The PDK used here is IHP SG13G2 with a modified .lib file: the timing, capacitance and power values were changed, while the .lef, .gds and wire RC files are unchanged. All results below are for the modified .lib, and differ from what the original PDK gives.

## src/rtl/pcs_an_xmit_ctrl_if.sv

```systemverilog
// rtl/pcs_an_xmit_ctrl_if.sv - Receive/transmit path bundle for the auto-negotiation controller
//
// Purpose: bundles the per-cycle signals exchanged between the PCS receive/transmit
// ordered-set logic and the auto-negotiation transmit controller.
//
// Signals:
//   rx_config_valid  1   a newly received /C/ word is present on rx_config_reg
//   rx_config_reg    16  received config word
//   rx_idle          1   receive process reports /I/ this cycle
//   xmit             2   transmit mode: 00 IDLE, 01 CONFIGURATION, 10 DATA
//   tx_config_reg    16  config word handed to the transmit ordered-set generator
//
// Modports:
//   master  PCS side: drives the receive indications, observes the transmit mode
//   slave   controller side: consumes the receive indications, drives the transmit mode
interface pcs_an_xmit_ctrl_if;
  logic        rx_config_valid;
  logic [15:0] rx_config_reg;
  logic        rx_idle;
  logic [1:0]  xmit;
  logic [15:0] tx_config_reg;

  modport master (
    output rx_config_valid,
    output rx_config_reg,
    output rx_idle,
    input  xmit,
    input  tx_config_reg
  );

  modport slave (
    input  rx_config_valid,
    input  rx_config_reg,
    input  rx_idle,
    output xmit,
    output tx_config_reg
  );
endinterface

```

## src/rtl/pcs_an_xmit_ctrl.sv

```systemverilog
// rtl/pcs_an_xmit_ctrl.sv - 1000BASE-X style auto-negotiation transmit controller
//
// Purpose: runs the clause-37 style auto-negotiation handshake. It advertises the
// local ability word, tracks consecutive identical /C/ words from the partner,
// steps through ability / acknowledge / idle detection with a link timer, and
// selects the transmit mode (CONFIGURATION, IDLE, DATA).
//
// Parameters:
//   LINK_TIMER  link-timer duration in GTX_CLK cycles (2..65535)
//   MATCH_CNT   consecutive identical /C/ words required for a match (2..7)
//
// Ports:
//   GTX_CLK            in   sole clock, rising edge
//   RESET              in   asynchronous active-low reset
//   mr_an_enable       in   1 = negotiate, 0 = force link up
//   mr_restart_an      in   level, forces negotiation restart
//   mr_adv_ability     in   16  local advertised word (bit 14 ignored)
//   pcs                slave modport: rx_config_valid/rx_config_reg/rx_idle in,
//                      xmit/tx_config_reg out
//   mr_an_complete     out  negotiation finished, link usable
//   mr_lp_adv_ability  out  16  last matched partner word
//   an_state           out  3   current state encoding
module pcs_an_xmit_ctrl #(
  parameter int unsigned LINK_TIMER = 16,
  parameter int unsigned MATCH_CNT  = 3
) (
  input  logic              GTX_CLK,
  input  logic              RESET,
  input  logic              mr_an_enable,
  input  logic              mr_restart_an,
  input  logic [15:0]       mr_adv_ability,
  pcs_an_xmit_ctrl_if.slave pcs,
  output logic              mr_an_complete,
  output logic [15:0]       mr_lp_adv_ability,
  output logic [2:0]        an_state
);

  typedef enum logic [2:0] {
    AN_ENABLE          = 3'd0,
    AN_RESTART         = 3'd1,
    ABILITY_DETECT     = 3'd2,
    ACK_DETECT         = 3'd3,
    COMPLETE_ACK       = 3'd4,
    IDLE_DETECT        = 3'd5,
    LINK_OK            = 3'd6,
    AN_DISABLE_LINK_OK = 3'd7
  } state_e;

  localparam logic [1:0]  XMIT_IDLE   = 2'b00;
  localparam logic [1:0]  XMIT_CONFIG = 2'b01;
  localparam logic [1:0]  XMIT_DATA   = 2'b10;
  localparam logic [15:0] ACK_BIT     = 16'h4000;
  localparam logic [15:0] TIMER_LAST  = 16'(LINK_TIMER - 1);
  localparam logic [2:0]  MATCH_MAX   = 3'(MATCH_CNT);

  state_e      state_q, state_d;
  logic [15:0] timer_q, timer_d;
  logic [15:0] match_word_q, match_word_d;
  logic [2:0]  match_cnt_q, match_cnt_d;
  logic [2:0]  ack_hist_q, ack_hist_d;
  logic        an_enable_q, an_enable_d;
  logic [15:0] lp_q, lp_d;
  logic [1:0]  xmit_q, xmit_d;
  logic [15:0] tx_cfg_q, tx_cfg_d;
  logic        complete_q, complete_d;

  logic        link_timer_done;
  logic        ability_match;
  logic        acknowledge_match;
  logic        partner_restart;
  logic        enable_fell;
  logic        state_change;
  logic [15:0] rx_word_masked;

  always_comb begin
    link_timer_done   = (timer_q == TIMER_LAST);
    ability_match     = (match_cnt_q >= MATCH_MAX);
    // Acknowledge needs the ACK bit on the last three received words, not just
    // on the word that happens to be held for the match comparison.
    acknowledge_match = ability_match && (ack_hist_q == 3'b111);
    partner_restart   = ability_match && (match_word_q == 16'h0000);
    enable_fell       = an_enable_q && !mr_an_enable;
    rx_word_masked    = pcs.rx_config_reg & ~ACK_BIT;

    // Next-state selection; management restart overrides everything below.
    state_d = state_q;
    case (state_q)
      AN_ENABLE: begin
        state_d = mr_an_enable ? AN_RESTART : AN_DISABLE_LINK_OK;
      end
      AN_RESTART: begin
        if (link_timer_done) state_d = ABILITY_DETECT;
      end
      ABILITY_DETECT: begin
        if (ability_match && (match_word_q != 16'h0000)) state_d = ACK_DETECT;
      end
      ACK_DETECT: begin
        if (partner_restart) begin
          state_d = AN_ENABLE;
        end else if (acknowledge_match && (match_word_q == lp_q)) begin
          state_d = COMPLETE_ACK;
        end else if (ability_match && (match_word_q != lp_q)) begin
          state_d = AN_ENABLE;
        end
      end
      COMPLETE_ACK: begin
        if (partner_restart)      state_d = AN_ENABLE;
        else if (link_timer_done) state_d = IDLE_DETECT;
      end
      IDLE_DETECT: begin
        if (partner_restart)                         state_d = AN_ENABLE;
        else if (link_timer_done && pcs.rx_idle)     state_d = LINK_OK;
      end
      LINK_OK: begin
        if (partner_restart) state_d = AN_ENABLE;
      end
      AN_DISABLE_LINK_OK: begin
        if (mr_an_enable) state_d = AN_ENABLE;
      end
      default: state_d = AN_ENABLE;
    endcase
    if (mr_restart_an || enable_fell) state_d = AN_ENABLE;

    state_change = (state_d != state_q);

    // Link timer: restarted on entry to the timed states, saturates at done.
    timer_d = timer_q;
    if (state_change &&
        ((state_d == AN_RESTART) || (state_d == COMPLETE_ACK) || (state_d == IDLE_DETECT))) begin
      timer_d = 16'h0000;
    end else if (!link_timer_done) begin
      timer_d = timer_q + 16'd1;
    end

    // Match tracker: a word arriving on a transition edge is discarded with the
    // rest of the tracker so each state starts counting from scratch.
    match_word_d = match_word_q;
    match_cnt_d  = match_cnt_q;
    ack_hist_d   = ack_hist_q;
    if (state_change) begin
      match_word_d = 16'h0000;
      match_cnt_d  = 3'd0;
      ack_hist_d   = 3'b000;
    end else if (pcs.rx_config_valid) begin
      ack_hist_d = {ack_hist_q[1:0], pcs.rx_config_reg[14]};
      if (rx_word_masked == match_word_q) begin
        if (match_cnt_q < MATCH_MAX) match_cnt_d = match_cnt_q + 3'd1;
      end else begin
        match_word_d = rx_word_masked;
        match_cnt_d  = 3'd1;
      end
    end

    lp_d = lp_q;
    if ((state_q == ABILITY_DETECT) && (state_d == ACK_DETECT)) lp_d = match_word_q;

    an_enable_d = mr_an_enable;

    // Outputs are decoded from the next state so they change on the same edge
    // as the state register.
    xmit_d   = XMIT_DATA;
    tx_cfg_d = 16'h0000;
    case (state_d)
      AN_ENABLE, AN_RESTART: begin
        xmit_d = XMIT_CONFIG;
      end
      ABILITY_DETECT: begin
        xmit_d   = XMIT_CONFIG;
        tx_cfg_d = mr_adv_ability & ~ACK_BIT;
      end
      ACK_DETECT, COMPLETE_ACK: begin
        xmit_d   = XMIT_CONFIG;
        tx_cfg_d = mr_adv_ability | ACK_BIT;
      end
      IDLE_DETECT: begin
        xmit_d = XMIT_IDLE;
      end
      default: begin
        xmit_d = XMIT_DATA;
      end
    endcase
    complete_d = (state_d == LINK_OK);
  end

  always_ff @(posedge GTX_CLK or negedge RESET) begin
    if (!RESET) begin
      state_q      <= AN_ENABLE;
      timer_q      <= 16'h0000;
      match_word_q <= 16'h0000;
      match_cnt_q  <= 3'd0;
      ack_hist_q   <= 3'b000;
      an_enable_q  <= 1'b0;
      lp_q         <= 16'h0000;
      xmit_q       <= XMIT_CONFIG;
      tx_cfg_q     <= 16'h0000;
      complete_q   <= 1'b0;
    end else begin
      state_q      <= state_d;
      timer_q      <= timer_d;
      match_word_q <= match_word_d;
      match_cnt_q  <= match_cnt_d;
      ack_hist_q   <= ack_hist_d;
      an_enable_q  <= an_enable_d;
      lp_q         <= lp_d;
      xmit_q       <= xmit_d;
      tx_cfg_q     <= tx_cfg_d;
      complete_q   <= complete_d;
    end
  end

  assign an_state          = state_q;
  assign pcs.xmit          = xmit_q;
  assign pcs.tx_config_reg = tx_cfg_q;
  assign mr_an_complete    = complete_q;
  assign mr_lp_adv_ability = lp_q;

endmodule

```

## src/flat_wrapper.sv

```systemverilog
// flat-port wrapper written by rule: the top's interface ports become plain ports
module pcs_an_xmit_ctrl_flat 
#(
  parameter int unsigned LINK_TIMER = 16,
  parameter int unsigned MATCH_CNT  = 3
)
  (GTX_CLK, RESET, mr_an_enable, mr_restart_an, mr_adv_ability, mr_an_complete, mr_lp_adv_ability, an_state, pcs_rx_config_valid, pcs_rx_config_reg, pcs_rx_idle, pcs_xmit, pcs_tx_config_reg);
  pcs_an_xmit_ctrl_if pcs_i ();
  input  logic GTX_CLK;
  input  logic RESET;
  input  logic mr_an_enable;
  input  logic mr_restart_an;
  input  logic [15:0] mr_adv_ability;
  output logic mr_an_complete;
  output logic [15:0] mr_lp_adv_ability;
  output logic [2:0] an_state;
  input wire logic [$bits(pcs_i.rx_config_valid)-1:0] pcs_rx_config_valid;
  input wire logic [$bits(pcs_i.rx_config_reg)-1:0] pcs_rx_config_reg;
  input wire logic [$bits(pcs_i.rx_idle)-1:0] pcs_rx_idle;
  output wire logic [$bits(pcs_i.xmit)-1:0] pcs_xmit;
  output wire logic [$bits(pcs_i.tx_config_reg)-1:0] pcs_tx_config_reg;
  assign pcs_i.rx_config_valid = pcs_rx_config_valid;
  assign pcs_i.rx_config_reg = pcs_rx_config_reg;
  assign pcs_i.rx_idle = pcs_rx_idle;
  assign pcs_xmit = pcs_i.xmit;
  assign pcs_tx_config_reg = pcs_i.tx_config_reg;
  pcs_an_xmit_ctrl #(.LINK_TIMER(LINK_TIMER), .MATCH_CNT(MATCH_CNT)) u_core (.GTX_CLK(GTX_CLK), .RESET(RESET), .mr_an_enable(mr_an_enable), .mr_restart_an(mr_restart_an), .mr_adv_ability(mr_adv_ability), .pcs(pcs_i), .mr_an_complete(mr_an_complete), .mr_lp_adv_ability(mr_lp_adv_ability), .an_state(an_state));
endmodule
```

## config.mk

```make
export PLATFORM = ihp-sg13g2
export DESIGN_NAME = pcs_an_xmit_ctrl_flat
export DESIGN_NICKNAME = d
export VERILOG_FILES = /design/src/rtl/pcs_an_xmit_ctrl_if.sv /design/src/rtl/pcs_an_xmit_ctrl.sv /design/src/flat_wrapper.sv
export SDC_FILE = /design/constraint.sdc
export NUM_CORES = 1
export LEC_CHECK = 0
export ABC_AREA = 1
export BUFFER_PORTS_ARGS = -buffer_cell sg13g2_buf_2
export CORE_MARGIN = 20
export CORE_UTILIZATION = 60
export DETAILED_ROUTE_END_ITERATION = 7
export HOLD_SLACK_MARGIN = 0.08
export LIB_FILES = /design/modified/sg13g2_stdcell_typ_1p20V_25C.lib
export PLACE_DENSITY = 0.87
export SYNTH_ARGS = -nofsm -noshare
export SYNTH_HDL_FRONTEND = slang
export SYNTH_SLANG_ARGS = --single-unit
```

## constraint.sdc

```tcl
create_clock -name GTX_CLK -period 2.5 [get_ports GTX_CLK]
set_clock_uncertainty 0.05 [all_clocks]
set_input_delay 0.5 -clock GTX_CLK [delete_from_list [all_inputs] [get_ports GTX_CLK]]
set_output_delay 0.5 -clock GTX_CLK [all_outputs]
set_load 0.01 [all_outputs]
```

## ihp-sg13g2_excerpts/config.mk

```make
# From ihp-sg13g2/config.mk (excerpt)
# The design's config.mk overrides what is set with ?=.
export DONT_USE_CELLS += \
sg13g2_lgcp_1 \
sg13g2_sighold \
sg13g2_slgcp_1 \
sg13g2_dfrbp_2
export IO_PLACER_V ?= Metal2
export IO_PLACER_H ?= Metal3
export MIN_ROUTING_LAYER    ?= Metal2
export MAX_ROUTING_LAYER    ?= Metal5
```

## ihp-sg13g2_excerpts/tech.lef

```lef
# From ihp-sg13g2/lef/sg13g2_tech.lef (excerpt)
LAYER Metal2
  TYPE ROUTING ;
  DIRECTION VERTICAL ;
  PITCH 0.48 ;
  WIDTH 0.20 ;
END Metal2
LAYER Metal3
  TYPE ROUTING ;
  DIRECTION HORIZONTAL ;
  PITCH 0.42 ;
  WIDTH 0.20 ;
END Metal3
LAYER Metal4
  TYPE ROUTING ;
  DIRECTION VERTICAL ;
  PITCH 0.48 ;
  WIDTH 0.20 ;
END Metal4
LAYER Metal5
  TYPE ROUTING ;
  DIRECTION HORIZONTAL ;
  PITCH 0.42 ;
  WIDTH 0.20 ;
END Metal5
# From ihp-sg13g2/lef/sg13g2_stdcell.lef (excerpt)
SITE CoreSite
  CLASS CORE ;
  SIZE 0.48 BY 3.78 ;
END CoreSite
```

## ihp-sg13g2_excerpts/setRC.tcl

```tcl
# From ihp-sg13g2/setRC.tcl (excerpt)
# Resistance in kohm and capacitance in pF, per um of wire. Final timing uses extracted values instead.
set_layer_rc -layer Metal2 -resistance 2.53519E-03 -capacitance 1.69121E-04
set_layer_rc -layer Metal3 -resistance 1.54329E-03 -capacitance 1.82832E-04
set_layer_rc -layer Metal4 -resistance 6.31424E-04 -capacitance 1.66454E-04
set_layer_rc -layer Metal5 -resistance 6.84051E-04 -capacitance 8.57431E-05
set_wire_rc -signal -resistance 2.07259E-03 -capacitance 1.73072E-04
set_wire_rc -clock -resistance 2.48603E-03 -capacitance 1.44812E-04
```

## ihp-sg13g2_excerpts/modified/cells.lib

```liberty
/* modified .lib (not the original values) */
/* An excerpt, not the whole library; the values are the modified ones that the flow read. It holds,
   for a selection of cell families, the type with the most instances after synthesis (run 1). It
   also covers part of the worst setup path after synthesis (run 1). Delay tables are given for some
   arcs of that path, cut to the rows and columns near its slews and loads. Where several tables fit
   an arc's edges, the slowest sets its delay; tables that set no delay on this path are left out.
   Further tables are examples, with their first few index points only. Other cells, attributes and
   tables are omitted. */
/* /design/modified/sg13g2_stdcell_typ_1p20V_25C.lib (modified) */
library (sg13g2_stdcell_typ_1p20V_25C) {
  delay_model : table_lookup;
  capacitive_load_unit (1,pf);
  leakage_power_unit : "1pW";
  time_unit : "1ns";
  voltage_unit : "1V";
  nom_voltage : 1.2;
  power_lut_template (POWER_7x7ds1) {
    variable_1 : input_transition_time;
    variable_2 : total_output_net_capacitance;
  }
  lu_table_template (TIMING_DELAY_7x7ds1) {
    variable_1 : input_net_transition;
    variable_2 : total_output_net_capacitance;
  }
  power_lut_template (passive_POWER_7x1ds1) {
    variable_1 : input_transition_time;
  }
  cell (sg13g2_a21oi_1) {
    area : 9.072;
    cell_leakage_power : 210.638;
    pin (Y) {
      direction : "output";
      function : "!((A1*A2)+B1)";
      timing () {
        related_pin : "A1";
        timing_sense : negative_unate;
        timing_type : combinational;
        cell_rise (TIMING_DELAY_7x7ds1) {
          index_1 ("0.0186, 0.0966, 0.174");
          index_2 ("0.001, 0.0234, 0.039");
          values ( \
            "0.0328371, 0.125092, 0.188115", \
            "0.0508535, 0.147813, 0.211133", \
            "0.0607156, 0.166916, 0.231042" \
          );
        }
      }
    }
    pin (A1) {
      direction : "input";
      capacitance : 0.00388796;
    }
    pin (A2) {
      direction : "input";
      capacitance : 0.00393384;
    }
    pin (B1) {
      direction : "input";
      capacitance : 0.00371299;
    }
  }
  cell (sg13g2_and2_1) {
    area : 9.072;
    cell_leakage_power : 158.251;
    pin (X) {
      direction : "output";
      function : "(A*B)";
      timing () {
        related_pin : "A";
        timing_sense : positive_unate;
        timing_type : combinational;
        cell_rise (TIMING_DELAY_7x7ds1) {
          index_1 ("0.0186, 0.0966");
          index_2 ("0.001, 0.0234");
          values ( \
            "0.0735902, 0.149941", \
            "0.109321, 0.186752" \
          );
        }
      }
    }
    pin (A) {
      direction : "input";
      capacitance : 0.00259341;
    }
    pin (B) {
      direction : "input";
      capacitance : 0.00258684;
    }
  }
  cell (sg13g2_buf_16) {
    area : 45.36;
    pin (X) {
      direction : "output";
      function : "A";
      timing () {
        related_pin : "A";
        timing_sense : positive_unate;
        timing_type : combinational;
        cell_rise (TIMING_DELAY_7x7ds1) {
          index_1 ("0.0186, 0.0966, 0.174");
          index_2 ("0.001, 0.3744");
          values ( \
            "0.051492, 0.119547", \
            "0.0861212, 0.155274", \
            "0.108584, 0.179591" \
          );
        }
      }
    }
    pin (A) {
      direction : "input";
      capacitance : 0.0175614;
    }
  }
  cell (sg13g2_buf_4) {
    area : 14.5152;
    pin (X) {
      direction : "output";
      function : "A";
      timing () {
        related_pin : "A";
        timing_sense : positive_unate;
        timing_type : combinational;
        cell_fall (TIMING_DELAY_7x7ds1) {
          index_1 ("0.0186, 0.0966");
          index_2 ("0.001, 0.0936");
          values ( \
            "0.057449, 0.116514", \
            "0.0918575, 0.151851" \
          );
        }
      }
    }
    pin (A) {
      direction : "input";
      capacitance : 0.00381321;
    }
  }
  cell (sg13g2_buf_8) {
    area : 23.5872;
    cell_leakage_power : 796.593;
    pin (X) {
      direction : "output";
      function : "A";
    }
    pin (A) {
      direction : "input";
      capacitance : 0.00882275;
    }
  }
  cell (sg13g2_dfrbpq_1) {
    area : 48.9888;
    cell_leakage_power : 775.984;
    pin (Q) {
      direction : "output";
      function : "IQ";
      timing () {
        related_pin : "CLK";
        timing_sense : non_unate;
        timing_type : rising_edge;
        cell_rise (TIMING_DELAY_7x7ds1) {
          index_1 ("0.0186, 0.0966, 0.174");
          index_2 ("0.001, 0.0234");
          values ( \
            "0.156312, 0.221556", \
            "0.193883, 0.259702", \
            "0.219552, 0.28525" \
          );
        }
      }
    }
    pin (CLK) {
      direction : "input";
      capacitance : 0.00312974;
      internal_power () {
        rise_power (passive_POWER_7x1ds1) {
          index_1 ("0.0186, 0.0966");
          values ( \
            "0.0129248, 0.0124728" \
          );
        }
      }
    }
    pin (D) {
      direction : "input";
      capacitance : 0.00160417;
    }
    pin (RESET_B) {
      direction : "input";
      capacitance : 0.00574793;
    }
    ff (IQ,IQN) {
      clear : "RESET_B'";
      clocked_on : "CLK";
      next_state : "D";
    }
  }
  cell (sg13g2_inv_1) {
    area : 5.4432;
    cell_leakage_power : 71.8236;
    pin (Y) {
      direction : "output";
      function : "!(A)";
    }
    pin (A) {
      direction : "input";
      capacitance : 0.00318287;
    }
  }
  cell (sg13g2_inv_8) {
    area : 18.144;
    pin (Y) {
      direction : "output";
      function : "!(A)";
      timing () {
        related_pin : "A";
        timing_sense : negative_unate;
        timing_type : combinational;
        cell_rise (TIMING_DELAY_7x7ds1) {
          index_1 ("0.0186, 0.0966");
          index_2 ("0.001, 0.1872");
          values ( \
            "0.0137186, 0.0710874", \
            "0.0252417, 0.106693" \
          );
        }
      }
    }
    pin (A) {
      direction : "input";
      capacitance : 0.0249203;
    }
  }
  cell (sg13g2_mux2_1) {
    area : 18.144;
    cell_leakage_power : 470.507;
    pin (X) {
      direction : "output";
      function : "(!S*A0)+(S*A1)";
      timing () {
        related_pin : "A0";
        timing_sense : positive_unate;
        timing_type : combinational;
        cell_rise (TIMING_DELAY_7x7ds1) {
          index_1 ("0.0186, 0.0966, 0.174");
          index_2 ("0.001, 0.0234");
          values ( \
            "0.0754296, 0.142855", \
            "0.109336, 0.177079", \
            "0.13241, 0.201005" \
          );
        }
      }
    }
    pin (A0) {
      direction : "input";
      capacitance : 0.00280836;
    }
    pin (A1) {
      direction : "input";
      capacitance : 0.00291346;
    }
    pin (S) {
      direction : "input";
      capacitance : 0.00510081;
    }
  }
  cell (sg13g2_nand2_1) {
    area : 7.2576;
    cell_leakage_power : 141.367;
    pin (Y) {
      direction : "output";
      function : "!(A*B)";
      timing () {
        related_pin : "A";
        timing_sense : negative_unate;
        timing_type : combinational;
        cell_fall (TIMING_DELAY_7x7ds1) {
          index_1 ("0.0186, 0.0966, 0.174");
          index_2 ("0.001, 0.0234");
          values ( \
            "0.0189941, 0.0782095", \
            "0.0333467, 0.104327", \
            "0.0414368, 0.126755" \
          );
        }
      }
      internal_power () {
        related_pin : "B";
        rise_power (POWER_7x7ds1) {
          index_1 ("0.0186, 0.0966, 0.174");
          index_2 ("0.001, 0.0234, 0.039");
          values ( \
            "0.00255114, 0.0027441, 0.00271182", \
            "0.00235163, 0.00256606, 0.00257286", \
            "0.00250378, 0.00248541, 0.00253394" \
          );
        }
      }
    }
    pin (A) {
      direction : "input";
      capacitance : 0.00378057;
    }
    pin (B) {
      direction : "input";
      capacitance : 0.00390134;
    }
  }
  cell (sg13g2_nor2_1) {
    area : 7.2576;
    cell_leakage_power : 98.679;
    pin (Y) {
      direction : "output";
      function : "!(A+B)";
      timing () {
        related_pin : "B";
        timing_sense : negative_unate;
        timing_type : combinational;
        cell_rise (TIMING_DELAY_7x7ds1) {
          index_1 ("0.0186, 0.0966");
          index_2 ("0.001, 0.0234, 0.039");
          values ( \
            "0.0212662, 0.10073, 0.154786", \
            "0.034991, 0.121913, 0.176029" \
          );
        }
      }
    }
    pin (A) {
      direction : "input";
      capacitance : 0.00440899;
    }
    pin (B) {
      direction : "input";
      capacitance : 0.00423264;
    }
  }
  cell (sg13g2_o21ai_1) {
    area : 9.072;
    cell_leakage_power : 159.566;
    pin (Y) {
      direction : "output";
      function : "!((A1+A2)*B1)";
      timing () {
        related_pin : "B1";
        timing_sense : negative_unate;
        timing_type : combinational;
        when : "(!A1 * A2)";
        cell_fall (TIMING_DELAY_7x7ds1) {
          index_1 ("0.0186, 0.0966");
          index_2 ("0.001, 0.0234, 0.039");
          values ( \
            "0.0210674, 0.0865405, 0.130883", \
            "0.0354099, 0.113784, 0.158794" \
          );
        }
      }
    }
    pin (A1) {
      direction : "input";
      capacitance : 0.00431558;
    }
    pin (A2) {
      direction : "input";
      capacitance : 0.00427597;
    }
    pin (B1) {
      direction : "input";
      capacitance : 0.00410833;
    }
  }
  cell (sg13g2_tielo) {
    area : 7.2576;
    cell_leakage_power : 107.597;
    pin (L_LO) {
      direction : "output";
      function : "0";
    }
  }
  cell (sg13g2_xnor2_1) {
    area : 14.5152;
    cell_leakage_power : 385.639;
    pin (Y) {
      direction : "output";
      function : "!(A^B)";
      timing () {
        related_pin : "B";
        timing_sense : non_unate;
        timing_type : combinational;
        cell_rise (TIMING_DELAY_7x7ds1) {
          index_1 ("0.0186, 0.0966");
          index_2 ("0.001, 0.0234");
          values ( \
            "0.0287554, 0.109928", \
            "0.0460179, 0.131896" \
          );
        }
      }
      internal_power () {
        related_pin : "B";
        rise_power (POWER_7x7ds1) {
          index_1 ("0.0186, 0.0966");
          index_2 ("0.001, 0.0234, 0.039");
          values ( \
            "0.00644327, 0.0064165, 0.00627032", \
            "0.00617015, 0.00629785, 0.00626682" \
          );
        }
      }
    }
    pin (A) {
      direction : "input";
      capacitance : 0.00640884;
    }
    pin (B) {
      direction : "input";
      capacitance : 0.00580067;
    }
  }
}
```

# results with the modified .lib
The excerpt's cells in the synthesized netlist (run 1)
{ "synth_cells_by_type": {"columns": ["cell_type", "n", "area_um2"], "rows": [
  ["nand2_1", 83, 602.4],
  ["dfrbpq_1", 75, 3674.2],
  ["nor2_1", 48, 348.4],
  ["inv_1", 35, 190.5],
  ["xnor2_1", 30, 435.5],
  ["o21ai_1", 13, 117.9],
  ["mux2_1", 8, 145.2],
  ["a21oi_1", 5, 45.4],
  ["buf_8", 3, 70.8],
  ["buf_4", 2, 29.0],
  ["buf_16", 1, 45.4],
  ["inv_8", 1, 18.1],
  ["and2_1", 1, 9.1],
  ["tielo", 1, 7.3],
  ["other types (16)", 112, 1099.5],
  ["all cells", 418, 6838.5]
]} }

Worst setup path after synthesis (run 1), arc by arc
No wires, ideal clock.
{ "synth_launch": {"kind": "input to register", "port_arrival_ns": 0.5000} }
{ "synth_path_arcs": {"columns": ["cell_type", "arc", "edges", "in_slew_ns", "fanout", "output_load_pF", "cell_delay_ns", "t_out_ns"], "rows": [
  ["inv_1", "A->Y", "rise->fall", 0.0000, 3, 0.0119, 0.0315, 0.5315],
  ["o21ai_1", "A1->Y", "fall->rise", 0.0322, 1, 0.0041, 0.0644, 0.5959],
  ["nand2_1", "B->Y", "rise->fall", 0.0536, 1, 0.0044, 0.0386, 0.6345],
  ["nor2_1", "A->Y", "fall->rise", 0.0258, 1, 0.0041, 0.0373, 0.6718],
  ["nand2_1", "B->Y", "rise->fall", 0.0315, 1, 0.0041, 0.0330, 0.7048],
  ["nor2_1", "B->Y", "fall->rise", 0.0238, 3, 0.0154, 0.0736, 0.7784],
  ["nor2b_2", "A->Y", "rise->fall", 0.0860, 4, 0.0163, 0.0379, 0.8163],
  ["xnor2_1", "B->Y", "fall->rise", 0.0270, 1, 0.0074, 0.0541, 0.8704],
  ["nand2_2", "A->Y", "rise->fall", 0.0628, 2, 0.0129, 0.0433, 0.9138],
  ["nor2_2", "A->Y", "fall->rise", 0.0360, 5, 0.0292, 0.0779, 0.9917],
  ["o21ai_1", "B1->Y", "rise->fall", 0.0836, 1, 0.0036, 0.0420, 1.0337],
  ["buf_4", "A->X", "fall->fall", 0.0314, 7, 0.0518, 0.0956, 1.1293],
  ["inv_8", "A->Y", "fall->rise", 0.0493, 6, 0.0370, 0.0312, 1.1605],
  ["buf_16", "A->X", "rise->rise", 0.0265, 10, 0.0384, 0.0618, 1.2223],
  ["nand2_1", "A->Y", "rise->fall", 0.0220, 1, 0.0038, 0.0269, 1.2492],
  ["nand2_1", "B->Y", "fall->rise", 0.0274, 1, 0.0016, 0.0196, 1.2688]
]} }
{ "synth_capture": {"t_arrival_ns": 1.2688, "t_required_ns": 2.3364, "setup_slack_ns": 1.0676} }

# results with the modified .lib
==> results of run 1 <==
how the worst max path moves through the flow:
stage	from	end	slack (ns)
2_1_floorplan	mr_an_enable	u_core.match_word_q[12]$_DFFE_PN0P_	1.07
3_3_place_gp	mr_an_enable	u_core.match_word_q[11]$_DFFE_PN0P_	0.54
3_5_place_dp	mr_an_enable	u_core.match_word_q[7]$_DFFE_PN0P_	0.51
4_1_cts	u_core.match_word_q[11]$_DFFE_PN0P_	u_core.match_word_q[7]$_DFFE_PN0P_	0.62
5_1_grt	u_core.match_word_q[1]$_DFFE_PN0P_	u_core.match_word_q[8]$_DFFE_PN0P_	0.47
6_report	u_core.match_word_q[11]$_DFFE_PN0P_	u_core.match_word_q[11]$_DFFE_PN0P_	0.61
per-layer routing:
metal	vias up	wire length, µm
Metal4	0	314
Metal5	-	0
Metal2	1348	6820
Metal1	1614	-
Metal3	74	5020
logic make-up after synthesis:
kind of cell              count (synthesis)  synth area share (%)
DFF                                      75                  53.7
muxes                                     8                  2.12
AOI/OAI and AO/OA                        21                  3.00
buffers and inverters                    48                  5.86
xor gates and xnor gates                 35                  7.43
and+or+nand+nor                         230                  27.8
other                                     1                 0.106
worst min-delay path, delay by kind of cell, from the launching register on:
family	cells	cell delay, ns
flops	1	0.18
simple gates	1	0.03
compound gates	1	0.02
power groups by stage:
stage               clock, W  combinational, W  sequential (W)
floorplan                  0          0.000629         0.00248
global placement           0          0.000821         0.00248
detailed placement         0          0.000841         0.00250
CTS                 0.000729          0.000852         0.00248
global route        0.000775          0.000942         0.00250
finish              0.000717          0.000853         0.00248
metrics by stage:
step | instance area, µm² | total power (W) | std cells | util [%] | hold slack [ns]
2_1_floorplan | 6840 | 0.00311 | 418 | - | 0.198
3_3_place_gp | 7500 | 0.00330 | 505 | 69.0 | 0.204
3_5_place_dp | 7500 | 0.00334 | 505 | 69.0 | 0.209
4_1_cts | 7920 | 0.00406 | 527 | 72.8 | 0.217
5_1_grt | 7920 | 0.00422 | 527 | 72.8 | 0.207
6_report | 7920 | 0.00405 | 527 | 72.8 | 0.215
cell type report:
class                      count  area [µm²]  share of cell area, %
clock buffer                  17         392                   4.95
clock inverter                 5        27.2                  0.344
inverter                      38         223                   2.82
multi-input combinational    294        2760                   34.8
sequential                    75        3670                   46.4
tie                            1        7.26                 0.0916
timing repair buffer          97         840                   10.6
cells in the final DEF (no fill, tap or decap), drive strengths merged:
cell and count:
nor3 25, xor2 5, nand4 5, nor2 49
nand3 33, o21ai 13, and2 1, inv 43
nor2b 24, nor4 2, nand2b 1, mux2 8
a21oi 7, dfrbpq 75, a21o 1, buf 114
nand2 90, xnor2 30, tielo 1
==> metrics.yaml, run 1 <==
synth:
  yosys-top-cells-area: "dfrbpq_1, nand2_1, xnor2_1"
  postSynthCellCount: 418
  ys_seq_elements: 75
  netlist_area_um2: 6840
  synthFlopType: "dfrbpq_1"
  yosys.area.top_type_share_pct: 53.7
  synth.avg_cell_area_um2: 16.4
  synth_most_common_cell: "nand2_1"
  ys_top_cells_by_count: "nand2_1, dfrbpq_1, nor2_1, inv_1, nand3_1"
  synth_area_leader_cell: "dfrbpq_1"
  synth_seq_area_share_pct: 53.7
  ys_warn_count: 1
  synth_cell_types: 30
  synth_nets: 456
floorplanning:
  taps: 0
  die_h_um: 147
  die_w_um: 147
  ioPinCount: 76
  die_area_um2: 21500
  rows: 27
  initial_core_util_pct: 62.9
  core_region_area_um2: 10900
timing:
  max_slew_margin_pct: 90.5
  slew_violations: 0
  tightest_slew_ns: 0.239
  fin_crit_ns: 1.89
  max_freq_mhz: 529
  setup_ws_ns: 0.611
  timing.final.crit_share_pct: 75.6
  tns_ns: 0
  drv_fanout: 1
  rsz0062_at_grt: "no"
  setup_viol: 0
  hold_violations: 0
global_route:
  metal4_usage_pct: 0
  grt_pass1_vias: 2964
  antenna_found_initial: 0
  grtUsagemetal2_pct: 21.9
  grt_pass1_wl_mm: 19.6
  grt_util_metal3_pct: 11.7
  busiest_layer: "Metal2"
  track_usage_pct: 8.06
  grt_max_degree: 17
  overflow: 0
pwr:
  switching_share_pct: 25.3
  ir_worst_vdd_mv: 6.99
  p_seq_share_pct: 61.2
  pwr-share-comb_pct: 21.1
  p_int_w: 0.00302
  power.density_nw_per_um2: 511
  leakagePower_nw: 394
  p_clk_share_pct: 17.7
  power_switching_w: 0.00103
flow_run:
  max_cap_viol_count: 0
clock_network:
  worstSkewPairLatency_ns: 0.30
  htreeDepth: 4
  cts_buffer_depth: 2
  cts_setup_buffers: 0
  root_buffer: "buf_4"
  ctsResizeCount: 0
  clk_pin_slew_ns: 0.03
  hold_buffers: 0
  clkSinkCount: 75
  cts_buffers: 17
  cts_tree: "built"
hold_path:
  min_from: "u_core.ack_hist_q[1]$_DFFE_PN0P_"
  min_to: "u_core.ack_hist_q[2]$_DFFE_PN0P_"
  worstHoldPathCells: 2
  hold_path_class: "register to register"
status:
  status: "complete, but fails checks"
  failed_checks: "max-fanout violations"
critical_path:
  worst_ep_required_time_ns: 2.64
  reg2reg_slack_ns: 0.61
  cp_slowest_cell: "buf_1"
  reg2reg_to: "u_core.match_word_q[11]$_DFFE_PN0P_"
  worstSetupPathType: "register to register"
  crit_top_cell: "nand2_2"
  worst_ep_arrival_time_ns: 2.03
  crit_family: "simple AND/OR/NAND/NOR gates"
  r2r-start: "u_core.match_word_q[11]$_DFFE_PN0P_"
  reg2regPathDepth: 18
  crit_buf_inv: 4
  crit_fanout: 8
  worst_setup_path_end_kind: "register"
  path_depth: 18
  cp_cell_sequence: "inv_1 > nand3_1 > nor2_1 > nand3_1 > nand2_1 > nand2_2 > nor3_2 > nand2_2 > nand2_2 > nand2_2 > nand2_1 > nand2_2 > nor2_2 > buf_1 > buf_1 > buf_1 > nand3_1 > nand2_1"
  crit_path_max_incr_delay_ns: 0.22
  start_kind: "register"
routing:
  dr_total_vias: 3036
  dr.first_iter.drc_count: 188
  ant_nets: 0
  drtPass1Iterations: 4
  routed_wl_mm: 12.2
  drc: 0
  via_per_inst: 5.76
  wl_per_cell_um: 23.1
placement:
  placement.io_buffers: 73
  dpl_worst_slack_ns: 0.515
  dp_hpwl_mm: 9.69
  gp_congestion: 0.551
cells_and_area:
  final_layout_size_suffix_gt1_share_pct: 20.7
  n_fill_cell: 490
  diodes: 0
  nNetsFinal: 562
  syn2layout_area_growth_pct: 15.8
Power figures use the tool's default switching activity.
==> run 2, diff against run 1 <==
ABC_AREA = 0   (was 1)
CORE_UTILIZATION = 50   (was 60)
PLACE_DENSITY = 0.77   (was 0.87)
clock period = 1.6 ns   (was 2.5 ns; I/O delays follow)
# results with the modified .lib
==> run 2 against run 1 <==
The flow finishes with violations (max-fanout violations, negative setup slack). Power grew 55%. Core utilization decreased by 6.5 points. Clock power up 69%. First-iteration DRC count is 21% lower. Non-clock buffer count grew 79. Hold slack got worse by 0.098 ns. Cell area grew 10%. Routed wire length rose by 10%. Register-to-register slack got worse by 0.72 ns. Critical endpoint is now u_core.mr_lp_adv_ability[8]$_DFFE_PN0P_. Largest power group unchanged.
==> metrics.yaml, run 2 <==
pwr:
  power.density_nw_per_um2: 717
  p_clk_share_pct: 19.3
  leakagePower_nw: 580
  finalPower_w: 0.00626
  switching_share_pct: 23.8
  p_int_w: 0.00477
  pwr-share-comb_pct: 23.2
  ir_worst_vdd_mv: 9.96
  power_switching_w: 0.00149
  p_seq_share_pct: 57.4
timing:
  setup_ws_ns: -0.114
  tns_ns: -4.19
  fin_crit_ns: 1.71
  rsz0062_at_grt: "yes"
  drv_fanout: 1
  setup_viol: 67
  timing.final.crit_share_pct: 107
  tightest_slew_ns: 0.224
  max_freq_mhz: 583
  slew_violations: 0
  hold_violations: 0
  holdWs_ns: 0.117
  max_slew_margin_pct: 91.1
global_route:
  antenna_found_initial: 0
  track_usage_pct: 7.64
  grt_pass1_wl_mm: 20.6
  overflow: 0
  grt_pass1_vias: 3194
  grt_max_degree: 17
synth:
  synth_seq_area_share_pct: 54.2
  ys_warn_count: 1
  synth.avg_cell_area_um2: 19.3
  netlist_area_um2: 6780
  postSynthCellCount: 352
  yosys.area.top_type_share_pct: 54.2
  synth_most_common_cell: "dfrbpq_1"
  synth_nets: 390
  synth_area_leader_cell: "dfrbpq_1"
  ys_seq_elements: 75
  ys_top_cells_by_count: "dfrbpq_1, mux2_1, a21oi_1, and2_1, xor2_1"
  yosys-top-cells-area: "dfrbpq_1, mux2_1, xor2_1"
  synth_cell_types: 29
  synthFlopType: "dfrbpq_1"
critical_path:
  worstSetupPathType: "register to register"
  worst_ep_required_time_ns: 1.74
  reg2regPathDepth: 11
  crit_top_cell: "mux2_1"
  worst_setup_path_end_kind: "register"
  crit_fanout: 8
  cp_cell_sequence: "or4_1 > nor4_2 > mux2_1 > a221oi_1 > and3_1 > buf_2 > nor2_2 > nand4_1 > buf_4 > buf_8 > mux2_1"
  reg2reg_slack_ns: -0.11
  reg2reg_to: "u_core.mr_lp_adv_ability[8]$_DFFE_PN0P_"
  cp_slowest_cell: "or4_1"
  r2r-start: "u_core.timer_q[5]$_DFFE_PN0P_"
  crit_path_max_incr_delay_ns: 0.26
  cp-startpoint: "u_core.timer_q[5]$_DFFE_PN0P_"
  worst_ep_arrival_time_ns: 1.85
  start_kind: "register"
cells_and_area:
  finalCoreUtilization_pct: 66.3
  diodes: 0
  layout_commonest_cell: "buf_1"
  nNetsFinal: 566
  layout_common_cells: "buf_1, buf_2, dfrbpq_1"
  syn2layout_area_growth_pct: 28.7
  multiInputGateArea_um2: 2890
  final_layout_size_suffix_gt1_share_pct: 24.1
  seqCellArea_um2: 3680
  n_fill_cell: 631
routing:
  via_per_inst: 5.79
  wl_metal3_mm: 5.67
  metal2_length_mm: 7.33
  routed_wl_mm: 13.4
  drc: 0
  metal4_length_um: 400
  wl_per_cell_um: 24.8
  ant_nets: 0
  dr_total_vias: 3127
  dr.first_iter.drc_count: 149
  drtPass1Iterations: 4
floorplanning:
  initial_core_util_pct: 51.5
  ioPinCount: 76
  core_region_area_um2: 13200
  die_w_um: 156
  die_area_um2: 24500
  taps: 0
  rows: 30
  die_h_um: 156
clock_network:
  htreeDepth: 4
  root_buffer: "buf_4"
  cts_tree: "built"
  clkSinkCount: 75
  cts_buffer_depth: 2
  cts_buffers: 17
  clk_pin_slew_ns: 0.03
  worstSkewPairLatency_ns: 0.31
placement:
  dpl_worst_slack_ns: -0.114
  gp_congestion: 0.552
  dp_hpwl_mm: 10.3
  placement.io_buffers: 73
status:
  status: "complete, but fails checks"
  failed_checks: "max-fanout violations, negative setup slack"
hold_path:
  worstHoldPathCells: 2
  min_to: "u_core.pcs.tx_config_reg[10]$_DFF_PN0_"
  hold_path_class: "input pin to register"
  min_from: "mr_adv_ability[10]"
flow_run:
  max_cap_viol_count: 0
run 2: changes by cell type after synthesis, sizes merged, moves of 20 or more:
cell and change:
nand2 -77, mux2 +24, nor3 -22, a21oi +23, and2 +20, nor2 -29
nand3 -20, inv -28
run 2: worst max-delay path by stage:
| stage | end | slack, ns | cells past startpoint |
|---|---|---|---|
| 5_1_grt | u_core.mr_lp_adv_ability[8]$_DFFE_PN0P_ | -0.16 | 11 |
| 3_5_place_dp | u_core.match_word_q[12]$_DFFE_PN0P_ | -0.11 | 11 |
| 6_report | u_core.mr_lp_adv_ability[8]$_DFFE_PN0P_ | -0.11 | 11 |
| 3_3_place_gp | u_core.match_word_q[11]$_DFFE_PN0P_ | -0.08 | 11 |
| 2_1_floorplan | u_core.pcs.tx_config_reg[10]$_DFF_PN0_ | -0.006 | 10 |
| 4_1_cts | u_core.mr_lp_adv_ability[8]$_DFFE_PN0P_ | -0.09 | 10 |
run 2: repair_timing:
item,in CTS,in global routing
endpoints found under the setup margin,67,69
gates resized for setup,17,2
pin swaps,26,7
setup buffers,11,5
endpoints found under the hold margin,1,0
hold buffers,1,0
run 2: routing by layer:
metal / global-route usage (%) / share of wire, %
Metal2: 20.0 / 55
Metal3: 11.4 / 42
Metal4: 0.247 / 3.0
Metal5: 0 / 0.10
run 2: logic make-up after synthesis:
| group | share of synthesized area, % |
|---|---|
| flip-flops | 54.2 |
| AO/OA/AOI/OAI | 8.45 |
| other | 0.107 |
| multiplexers | 8.56 |
| buffers and inverters | 3.82 |
| XOR/XNOR | 7.92 |
| AND/OR/NAND/NOR | 17.0 |
run 2: critical path, delay by kind of cell (launching register included):
kind                   cells  cell delay (ns)
and+or+nand+nor            5             0.62
AOI/OAI and AO/OA          1             0.13
buffers and inverters      3             0.26
DFF                        1             0.18
muxes                      2             0.34
run 2: per-stage QoR:
stage,cell area [µm²],instances
global placement,8010,496
detailed placement,8010,496
finish,8730,540
floorplan,6830,352
global route,8730,540
CTS,8700,539
run 2: power by group through the flow:
stage / combinational [W] / sequential [W] / clock, W
after floorplan: 0.000765 / 0.00368 / 0
final: 0.00146 / 0.00359 / 0.00121
after CTS: 0.00144 / 0.00359 / 0.00124
after global routing: 0.00159 / 0.00361 / 0.00133
after global placement: 0.00127 / 0.00361 / 0
after detailed placement: 0.00131 / 0.00362 / 0
run 2: cell type report:
| cell class | instances | area share (%) |
|---|---|---|
| timing repair buffer | 176 | 18.5 |
| sequential | 75 | 42.1 |
| multi-input combinational | 247 | 33.1 |
| clock inverter | 5 | 0.312 |
| clock buffer | 26 | 5.24 |
| inverter | 10 | 0.623 |
| tie | 1 | 0.0831 |
==> run 3, diff against run 2 <==
BUFFER_PORTS_ARGS = -buffer_cell sg13g2_buf_1   (was -buffer_cell sg13g2_buf_2)
REMOVE_ABC_BUFFERS = 1   (was unset)
# results with the modified .lib
==> run 3 against run 2 <==
The flow still finishes with violations (max-fanout violations, negative setup slack). Power is 1.6% higher. First-iteration DRC count up 17%. Core utilization is 0.25 points higher. Routed wire length increased by 1.7%. Via count rose by 2.0%. Sequential share of layout area fell by 0.18 points.
==> metrics.yaml, run 3 (synthesis gave the netlist of run 2 again) <==
timing:
  max_slew_margin_pct: 90.7
  setup_viol: 67
  drv_fanout: 1
  max_freq_mhz: 568
  rsz0062_at_grt: "yes"
  tightest_slew_ns: 0.234
  fin_crit_ns: 1.76
  setup_ws_ns: -0.160
  timing.final.crit_share_pct: 110
  hold_violations: 0
  slew_violations: 0
global_route:
  busiest_layer: "Metal2"
  grt_pass1_vias: 3200
  grt_util_metal3_pct: 10.7
  overflow: 0
  grtUsagemetal2_pct: 20.2
  metal4_usage_pct: 0.0570
  track_usage_pct: 7.44
  grt_max_degree: 17
  grt_pass1_wl_mm: 20.6
  antenna_found_initial: 0
clock_network:
  root_buffer: "buf_4"
  clk_pin_slew_ns: 0.03
  cts_tree: "built"
  htreeDepth: 4
  clkSinkCount: 75
  cts_buffer_depth: 2
  worstSkewPairLatency_ns: 0.30
  cts_buffers: 17
pwr:
  finalPower_w: 0.00636
  power.density_nw_per_um2: 726
  ir_worst_vdd_mv: 10.4
  leakagePower_nw: 585
cells_and_area:
  layout_common_cells: "buf_1, dfrbpq_1, mux2_1"
  n_fill_cell: 606
  final_layout_size_suffix_gt1_share_pct: 13.5
  diodes: 0
  multiInputGateArea_um2: 2930
  layout_commonest_cell: "buf_1"
  syn2layout_area_growth_pct: 29.2
  nNetsFinal: 567
  seqCellArea_um2: 3680
critical_path:
  worst_setup_path_end_kind: "register"
  path_depth: 10
  worst_ep_arrival_time_ns: 1.89
  reg2regPathDepth: 10
  crit_path_max_incr_delay_ns: 0.26
  crit_family: "simple AND/OR/NAND/NOR gates"
  crit_fanout: 4
  crit_buf_inv: 2
  cp_slowest_cell: "or4_1"
  worstSetupPathType: "register to register"
  worst_ep_required_time_ns: 1.73
  cp_cell_sequence: "or4_1 > nor4_2 > mux2_1 > a221oi_1 > buf_1 > and3_2 > nand4_1 > a21oi_2 > buf_2 > and2_1"
  start_kind: "register"
routing:
  ant_nets: 0
  drtPass1Iterations: 4
  routed_wl_mm: 13.6
  dr.first_iter.drc_count: 175
  via_per_inst: 5.99
  dr_total_vias: 3188
  wl_per_cell_um: 25.6
  drc: 0
hold_path:
  hold_path_class: "input pin to register"
  worstHoldPathCells: 2
floorplanning:
  die_area_um2: 24500
  die_w_um: 156
  rows: 30
  initial_core_util_pct: 51.5
  taps: 0
  die_h_um: 156
  core_region_area_um2: 13200
  ioPinCount: 76
status:
  status: "complete, but fails checks"
  failed_checks: "max-fanout violations, negative setup slack"
placement:
  dpl_worst_slack_ns: -0.122
  placement.io_buffers: 73
  gp_congestion: 0.481
  dp_hpwl_mm: 10.2
flow_run:
  max_cap_viol_count: 0
-- run 3: per-stage QoR --
stage | setup TNS, ns | utilization [%] | hold WS (ns) | area [µm²] | instances
5_1_grt | -10.74 | 66.5 | 0.0808 | 8760 | 532
3_5_place_dp | -5.07 | 59.4 | 0.212 | 7830 | 493
6_report | -6.89 | 66.5 | 0.116 | 8760 | 532
4_1_cts | -0.459 | 64.8 | 0.0928 | 8540 | 525
3_3_place_gp | -2.39 | 59.4 | 0.216 | 7830 | 493
2_1_floorplan | -25.25 | - | 0.203 | 6580 | 333
-- run 3: layout make-up --
cell class	count	area share [%]
multi-input cells	247	33.4
inverters	10	0.621
flip-flops and latches	75	41.9
clock buffers	17	4.47
clock inverters	5	0.311
tie cells	1	0.0828
repair buffers	177	19.2
-- run 3: layer usage --
layer	part of all wire, %	routed length, µm
Metal4	4.6	634
Metal2	56	7680
Metal5	0.12	17
Metal3	39	5310
-- run 3: what timing repair did --
action	4_1_cts	5_1_grt
resized for setup	26	19
hold buffers	1	3
setup buffers	11	7
hold endpoints to repair	1	3
pin swaps	15	31
endpoints found under the setup margin	67	67
-- run 3: power breakdown --
| part | internal (W) | switching [W] |
|---|---|---|
| clock network | 0.000610 | 0.000521 |
| registers | 0.00346 | 0.000126 |
| logic | 0.000764 | 0.000881 |
-- run 3: path summary, 6_finish.rpt --
check                                                  start                               endpoint  slack, ns
setup / recovery              u_core.timer_q[12]$_DFFE_PN0P_  u_core.pcs.tx_config_reg[3]$_DFF_PN0_      -0.16
hold / removal                             mr_adv_ability[1]  u_core.pcs.tx_config_reg[1]$_DFF_PN0_       0.12
setup reg to reg              u_core.timer_q[12]$_DFFE_PN0P_  u_core.pcs.tx_config_reg[3]$_DFF_PN0_      -0.16
hold reg to reg            u_core.match_cnt_q[2]$_DFFE_PN0P_      u_core.match_cnt_q[2]$_DFFE_PN0P_       0.23
max in group asynchronous                              RESET          u_core.timer_q[8]$_DFFE_PN0P_       0.78
min in group asynchronous                              RESET  u_core.pcs.tx_config_reg[6]$_DFF_PN0_       0.27
